--- src/rtl/axi_burst_to_bulk_read.sv ---
// AXI4 read-only slave: splits full-width INCR bursts into bulk-read chunks (<= BULK_MAX_BEATS,
// never crossing 4 KiB) and returns the data through a 2-entry registered skid FIFO.
module axi_burst_to_bulk_read #(
  parameter int unsigned ADDR_W         = 32,
  parameter int unsigned DATA_W         = 64,
  parameter int unsigned BULK_MAX_BEATS = 16
) (
  input  logic                              clk_i,
  input  logic                              rst_i,
  input  logic                              ar_valid_i,
  output logic                              ar_ready_o,
  input  logic [ADDR_W-1:0]                 ar_addr_i,
  input  logic [7:0]                        ar_len_i,
  output logic                              r_valid_o,
  input  logic                              r_ready_i,
  output logic [DATA_W-1:0]                 r_data_o,
  output logic [1:0]                        r_resp_o,
  output logic                              r_last_o,
  output logic                              bulk_req_valid_o,
  input  logic                              bulk_req_ready_i,
  output logic [ADDR_W-1:0]                 bulk_req_addr_o,
  output logic [$clog2(BULK_MAX_BEATS):0]   bulk_req_beats_o,
  input  logic                              bulk_data_valid_i,
  output logic                              bulk_data_ready_o,
  input  logic [DATA_W-1:0]                 bulk_data_i,
  input  logic                              bulk_data_err_i
);

  localparam int unsigned Bytes  = DATA_W / 8;
  localparam int unsigned ByteW  = $clog2(Bytes);
  localparam int unsigned BeatsW = $clog2(BULK_MAX_BEATS) + 1;

  typedef enum logic [1:0] {StIdle, StIssue, StStream, StDrain} state_e;

  state_e              state_q, state_d;
  logic [ADDR_W-1:0]   addr_q, addr_d;
  logic [8:0]          remain_q, remain_d;
  logic [BeatsW-1:0]   cnt_q, cnt_d;
  logic [BeatsW-1:0]   chunk;
  logic [12:0]         page_beats;

  logic [DATA_W-1:0]   fdata_q [2];
  logic [1:0]          ferr_q, flast_q;
  logic                wr_ptr_q, rd_ptr_q;
  logic [1:0]          count_q;
  logic                fifo_full, fifo_empty;
  logic                push, push_last, pop;

  function automatic logic [12:0] min13(input logic [12:0] a, input logic [12:0] b);
    return (a < b) ? a : b;
  endfunction

  // Beats left before the next 4 KiB page boundary (1..4096/Bytes).
  assign page_beats = (13'd4096 - {1'b0, addr_q[11:0]}) >> ByteW;
  assign chunk      = BeatsW'(min13(min13(13'(remain_q), 13'(BULK_MAX_BEATS)), page_beats));

  assign fifo_full  = (count_q == 2'd2);
  assign fifo_empty = (count_q == 2'd0);
  assign pop        = r_valid_o & r_ready_i;

  assign bulk_req_addr_o = addr_q;

  always_comb begin
    state_d           = state_q;
    addr_d            = addr_q;
    remain_d          = remain_q;
    cnt_d             = cnt_q;
    ar_ready_o        = 1'b0;
    bulk_req_valid_o  = 1'b0;
    bulk_req_beats_o  = '0;
    bulk_data_ready_o = 1'b0;
    push              = 1'b0;
    push_last         = 1'b0;
    case (state_q)
      StIdle: begin
        ar_ready_o = 1'b1;
        if (ar_valid_i) begin
          addr_d   = ar_addr_i & ~ADDR_W'(Bytes - 1);
          remain_d = {1'b0, ar_len_i} + 9'd1;
          state_d  = StIssue;
        end
      end
      StIssue: begin
        bulk_req_valid_o = 1'b1;
        bulk_req_beats_o = chunk;
        if (bulk_req_ready_i) begin
          cnt_d    = chunk;
          addr_d   = addr_q + (ADDR_W'(chunk) << ByteW);
          remain_d = remain_q - 9'(chunk);
          state_d  = StStream;
        end
      end
      StStream: begin
        bulk_data_ready_o = ~fifo_full;
        if (bulk_data_valid_i && !fifo_full) begin
          push      = 1'b1;
          push_last = (remain_q == 9'd0) && (cnt_q == BeatsW'(1));
          cnt_d     = cnt_q - BeatsW'(1);
          if (cnt_q == BeatsW'(1)) begin
            state_d = (remain_q != 9'd0) ? StIssue : StDrain;
          end
        end
      end
      StDrain: begin
        if (pop && r_last_o) begin
          state_d = StIdle;
        end
      end
      default: state_d = StIdle;
    endcase
  end

  always_ff @(posedge clk_i or posedge rst_i) begin
    if (rst_i) begin
      state_q  <= StIdle;
      addr_q   <= '0;
      remain_q <= '0;
      cnt_q    <= '0;
    end else begin
      state_q  <= state_d;
      addr_q   <= addr_d;
      remain_q <= remain_d;
      cnt_q    <= cnt_d;
    end
  end

  // Storage needs no reset: outputs are gated by the occupancy count.
  always_ff @(posedge clk_i) begin
    if (push) begin
      fdata_q[wr_ptr_q] <= bulk_data_i;
      ferr_q[wr_ptr_q]  <= bulk_data_err_i;
      flast_q[wr_ptr_q] <= push_last;
    end
  end

  always_ff @(posedge clk_i or posedge rst_i) begin
    if (rst_i) begin
      wr_ptr_q <= 1'b0;
      rd_ptr_q <= 1'b0;
      count_q  <= 2'd0;
    end else begin
      if (push) wr_ptr_q <= ~wr_ptr_q;
      if (pop)  rd_ptr_q <= ~rd_ptr_q;
      unique case ({push, pop})
        2'b10:   count_q <= count_q + 2'd1;
        2'b01:   count_q <= count_q - 2'd1;
        default: count_q <= count_q;
      endcase
    end
  end

  assign r_valid_o = ~fifo_empty;
  assign r_data_o  = fifo_empty ? '0 : fdata_q[rd_ptr_q];
  assign r_resp_o  = {~fifo_empty & ferr_q[rd_ptr_q], 1'b0};
  assign r_last_o  = ~fifo_empty & flast_q[rd_ptr_q];

endmodule

--- config.mk ---
export PLATFORM = asap7
export DESIGN_NAME = axi_burst_to_bulk_read
export DESIGN_NICKNAME = d
export VERILOG_FILES = /design/src/rtl/axi_burst_to_bulk_read.sv
export SDC_FILE = /design/constraint.sdc
export NUM_CORES = 1
export LEC_CHECK = 0
export BUFFER_PORTS_ARGS = -buffer_cell BUFx2_ASAP7_75t_R
export CORE_ASPECT_RATIO = 0.7
export CORE_MARGIN = 1.5
export CORE_UTILIZATION = 57
export CORNER = BC
export CTS_BUF_LIST = BUFx16f_ASAP7_75t_R
export CTS_CLUSTER_SIZE = 40
export DETAILED_ROUTE_END_ITERATION = 12
export GPL_TIMING_DRIVEN = 0
export HOLD_SLACK_MARGIN = 15.0
export PLACE_DENSITY = 0.83
export SETUP_SLACK_MARGIN = 10.0
export SYNTH_ARGS = -nofsm -noshare
export SYNTH_HDL_FRONTEND = slang
export SYNTH_SLANG_ARGS = --single-unit
--- constraint.sdc ---
# times in ps, capacitances in fF
create_clock -name clk_i -period 610 [get_ports clk_i]
set_clock_uncertainty 5 [all_clocks]
set_input_delay 61 -clock clk_i [delete_from_list [all_inputs] [get_ports clk_i]]
set_output_delay 61 -clock clk_i [all_outputs]
set_load 1 [all_outputs]
# Yosys cells after proc, flatten, opt, wreduce, memory -nomap -nowiden
# Memory sizes are Yosys's and may differ from the RTL's.
# Cells that the tools add are included.
[word_totals]
ff_bits = 56
ramBits = 128
output_inout_bits = 108
memories = 1
[mem_list]
columns = ["name", "depth", "width", "read_ports", "rd_clocked_by_memory_dff", "wr", "line_no", "rtl"]
rows = [
  ["fdata_q", 2, 64, 1, 0, 1, "42", "logic [DATA_W-1:0] fdata_q [2];"],
]
[classes]
addsub = 7
n_lt_le_gt_ge = 5
eq_ne = 12
mux = 38
n_bitwise = 7
reduce_logical = 15
[ops]
columns = ["cell", "count"]
rows = [
  ["2-to-1 mux 32 bit", 2],
  ["2-to-1 mux 64 bit", 1],
  ["case mux 32 bit (2 select lines)", 1],
  ["adder 32 x 8 -> 32 bit", 1],
  ["2-to-1 mux 9 bit", 3],
  ["2-to-1 mux 5 bit", 4],
  ["case mux 9 bit (2 select lines)", 1],
  ["2-to-1 mux 1 bit", 14],
  ["subtractor 13 x 12 -> 13 bit, first input constant", 1],
  ["2-to-1 mux 2 bit", 6],
  ["< comparator 9 x 10 -> 1 bit", 1],
  ["inequality test 2 bit, second input constant", 5],
  ["case mux 5 bit (2 select lines)", 1],
  ["adder 8 x 1 -> 9 bit, second input constant", 1],
  ["logical NOT 9 bit", 1],
  ["< comparator 9 x 5 -> 1 bit, second input constant", 1],
  ["nonzero test 9 bit", 1],
  ["subtractor 9 x 5 -> 9 bit", 1],
  ["equality test 2 bit, second input constant", 4],
  ["case mux 2 bit (4 select lines)", 1],
  ["AND reduction 3 bit", 2],
  ["nonzero test 2 bit", 3],
  ["equality test 5 x 1 -> 1 bit, second input constant", 1],
  ["AND reduction 5 bit", 1],
  ["other kinds (14)", 26],
]

# Depth between registers and ports, before layout
[logic_depth]
depth_word = 7
depth_mapped = 19

# Worst setup path before layout
# Ideal clock, no wire load.
[synth_timing]
kind = "reg-to-reg"
start = "register remain_q[4]"
end = "register addr_q[23], in the netlist bulk_req_addr_o[23]"
setup_ps = 15.6
arrival_time_ps = 426.4
setup_slack_ps = 163.0
stages_incl_launch_ff = 18
n_path_buf = 2
path_cell_list = "DFFASRHQNx1 AND5x2 AND2x4 AND4x1 NOR2x2 OA21x2 BUFx2 OR3x1 INVx1 AO21x1 FAx1 INVx1 MAJx2 AOI211x1 BUFx3 OR4x1 AO21x1 AOI22x1"
[synth_via]
elab_chain_cells = 7
[synth_lines]
columns = ["element", "line_no", "rtl"]
rows = [
  ["from (decl)", "37", "logic [8:0] remain_q, remain_d;"],
  ["from (signal assigned)", "122", "remain_q <= remain_d;"],
  ["< comparator 9 x 5 -> 1 bit", "50", "return (a < b) ? a : b;"],
  ["2-to-1 mux 9 bit (*)", "50", ""],
  ["< comparator 9 x 10 -> 1 bit", "50", ""],
  ["2-to-1 mux 5 bit (*)", "50", ""],
  ["adder 32 x 8 -> 32 bit (*)", "88", "addr_d = addr_q + (ADDR_W'(chunk) << ByteW);"],
  ["2-to-1 mux 32 bit (*)", "86", "if (bulk_req_ready_i) begin"],
  ["case mux 32 bit (2 select lines) (*)", "74", "case (state_q)"],
  ["to (signal assigned)", "121", "addr_q <= addr_d;"],
  ["to (decl)", "36", "logic [ADDR_W-1:0] addr_q, addr_d;"],
]
# Mark *: on every way between the ends. The rest lies on a longest branch, timed or not. The select of a mux whose other input is x is not followed.
# A chain may end at the register's enable or synchronous reset.

# Final worst setup path
[layout_timing]
start = "register remain_q[4]"
end = "register addr_q[15], in the netlist bulk_req_addr_o[15]"
# The elaborated chain is that of the path after synthesis.

==> reports/summary.txt <==
unrepaired setup endpoints after global routing -> false
Via-to-Cell Ratio -> 7.597
XOR/XNOR Fraction of Synth Area -> 0.01667
sequential element share of the synthesized area -> 0.3930
commonest non-fill, non-tap cells in the layout -> BUFx2 (293), AO21x1 (172), NOR2x1 (148)
hold crit path type -> in2reg
# resized after CTS -> 0
post-synthesis simple-gate area fraction -> 0.2247
Least-Margin Pin Slew -> 96.28 ps
Worst Path Class, Setup -> reg2reg
largest family of logic cells by synthesized area -> compound AO/OA/AOI/OAI gates
Starting DRT DRC Count -> 327
DIE HEIGHT -> 16.35 um
Routed M4 length -> 570 um
share of cells above drive strength 1 -> 0.3434
worst endpoint data arrival time -> 530 ps
GRT Overall Usage -> 0.1204
Mean Syn Cell Area -> 0.1252 sq um
I/O Buffers -> 211
Power Density -> 18850 mW/mm^2
run status -> finished clean
first-pass detailed-route iteration total -> 4
Cells after DPL -> 1522
post-synthesis cell type count -> 50
global route total overflow -> 0
n_diodes -> 0
CTS tree -> done
fin crit share -> 0.8237
setup TNS -> 0 ps
Root Driver -> BUFx16f
Clock transition at path regs -> 13 ps
final wirelength -> 3651 um
Lkg Pwr -> 102.5 nW
area share of fa/ha/maj cells after synthesis -> 0.009237
Clock Latency Late Sink -> 48 ps
Routability Congestion -> 0.6009
vias in the first global route -> 10490
Die ar. -> 361.0 sq um
most common cell after layout, fill and taps aside -> BUFx2
fin. max-slew vios -> 0
final hold violations -> 0
Synth Flop Type -> DFFHQNx1
Req. time, crit path -> 637 ps
Core Box Area -> 252.2 sq um
post-CTS setup buffers -> 0
worst vdd ir -> 5.033 mV
Die Width -> 22.08 um
total CTS buffers -> 17
post-DP HPWL -> 2792 um
Worst setup SP type -> register
Sink Count -> 181
Setup-failing EPs final -> 0
routed vias -> 11810
Starting Density -> 0.5758
nets -> 1558
synthesized cell area -> 145.2 sq um
M2 wire length -> 1334 um
Layout area overhead -> 20.05%
cts hold-fix bufs -> 0
IO Count -> 219
first-pass GRT wire length -> 5521 um
post-synthesis compound-gate area fraction -> 0.2664
FMAX -> 1.990 GHz
Syn Inst Count -> 1160
Slew Limit Headroom -> 0.6991
deepest clock path buffer count -> 2
largest net degree at the start of global routing -> 21
wire per inst -> 2.349 um
crit path capture type -> register
Max Cap Viol -> 0
CTS H-tree lvls -> 4
post-layout min period -> 502.5 ps
Max FO, Critical Path -> 10
residual DRC count -> 0
FF+latch count, synth -> 181
antenna-violating nets left -> 0
warnings from Yosys -> 1
async set-reset flop share out of synthesis -> 0.2707
M3 wire len -> 1539 um
row count -> 49
final std cells w/o fill -> 1554
## final timing paths
path,cells after the start,to,slack [ps],from
hold reg to reg,1,bulk_req_addr_o[21],37,bulk_req_addr_o[21]
min in group asynchronous,2,bulk_req_addr_o[19],27,rst_i
hold / removal,2,fdata_q[1][5],20,bulk_data_i[5]
setup / recovery,17,bulk_req_addr_o[15],108,remain_q[4]
max in group asynchronous,4,remain_q[4],489,rst_i
setup reg to reg,17,bulk_req_addr_o[15],108,remain_q[4]
## worst max-delay path: stages, from the launching register on
cell,delay [ps]
DFFASRHQNx1,60
AND5x2,41
MAJx2,27
OR5x1,42
NOR2x2,16
OA21x2,26
BUFx2,27
OR3x1,16
INVx1,5
AO21x1,33
FAx1,33
INVx1,12
MAJx2,26
AOI211x1,23
BUFx3,27
NOR3x1,19
AO32x1,28
AOI22x1,11
## through the flow
stage	instance area, sq um	setup slack, ps	utilization	power [mW]	hold slack, ps
floorplan	147.4	163.0	-	2.379	34.21
global placement	165.7	119.7	0.6570	2.744	36.77
detailed placement	166.2	118.6	0.6591	2.760	36.42
CTS	174.3	117.3	0.6913	3.286	16.71
global route	174.3	96.54	0.6913	3.391	19.53
finish	174.3	107.5	0.6913	3.287	20.19
## kinds of logic (layout without fill, tap and decap cells)
| logic type | Yosys count | count (layout) |
|---|---|---|
| and+or+nand+nor | 360 | 360 |
| buffers and inverters | 229 | 474 |
| AOI/OAI and AO/OA | 365 | 365 |
| adders and majority gates | 8 | 8 |
| other | 2 | 53 |
| xor gates and xnor gates | 15 | 15 |
| DFF | 181 | 181 |
## where the power goes
group	total, mW	switching (mW)	internal [mW]
Combinational	1.70	0.837	0.863
Sequential	1.06	0.204	0.854
Clock	0.528	0.204	0.324
Total	3.29	1.25	2.04
## Yosys cell counts (3+ instances only)
cell type,instances,area (sq um)
AOI21x1,10,1.166
BUFx6f,3,0.4374
AOI22x1,20,2.916
NAND2x1,90,7.873
OAI21x1,19,2.216
OR5x1,9,1.050
INVx1,137,5.992
OA21x2,28,2.858
BUFx2,82,5.978
AO221x1,3,0.4374
MAJx2,4,0.5249
AO32x1,16,1.866
AO21x1,172,15.05
OR3x1,37,3.237
OA22x2,3,0.4374
OR4x1,15,1.531
FAx1,4,0.8165
AND4x1,7,0.7144
OA211x2,78,9.098
DFFASRHQNx1,49,18.57
DFFHQNx1,132,38.49
AND3x1,18,1.575
XNOR2x2,10,1.604
XOR2x2,4,0.6415
NOR2x1,148,12.95
OAI22x1,5,0.7290
OR2x2,10,0.8748
AO22x1,3,0.3937
AND2x2,17,1.487
## final cells by class
type,instances,area (sq um)
tie,53,2.318
tap,98,2.858
sequential,181,57.07
fill,1331,77.86
clock buffer,21,6.736
buffer,88,6.707
inverter,141,6.284
multi-input combinational,748,75.07
timing repair buffer,213,15.91
clock inverter,11,1.385
## state kept, by name, indices dropped and copies added, names as in the netlist
| register | count |
|---|---|
| bulk_req_addr_o | 29 |
| cnt_q | 5 |
| count_q | 2 |
| fdata_q | 128 |
| ferr_q | 2 |
| flast_q | 2 |
| rd_ptr_q | 1 |
| remain_q | 9 |
| state_q | 2 |
| wr_ptr_q | 1 |
## layer usage
layer	GRT usage	vias up	part of all wire
M7	0	-	0
M6	0	0	0.0011
M5	0.03933	4	0.055
M4	0.04797	198	0.16
M3	0.2059	1053	0.42
M2	0.3026	6121	0.37
M1	-	4430	-
No activity file was read; power rests on OpenSTA's default activity.
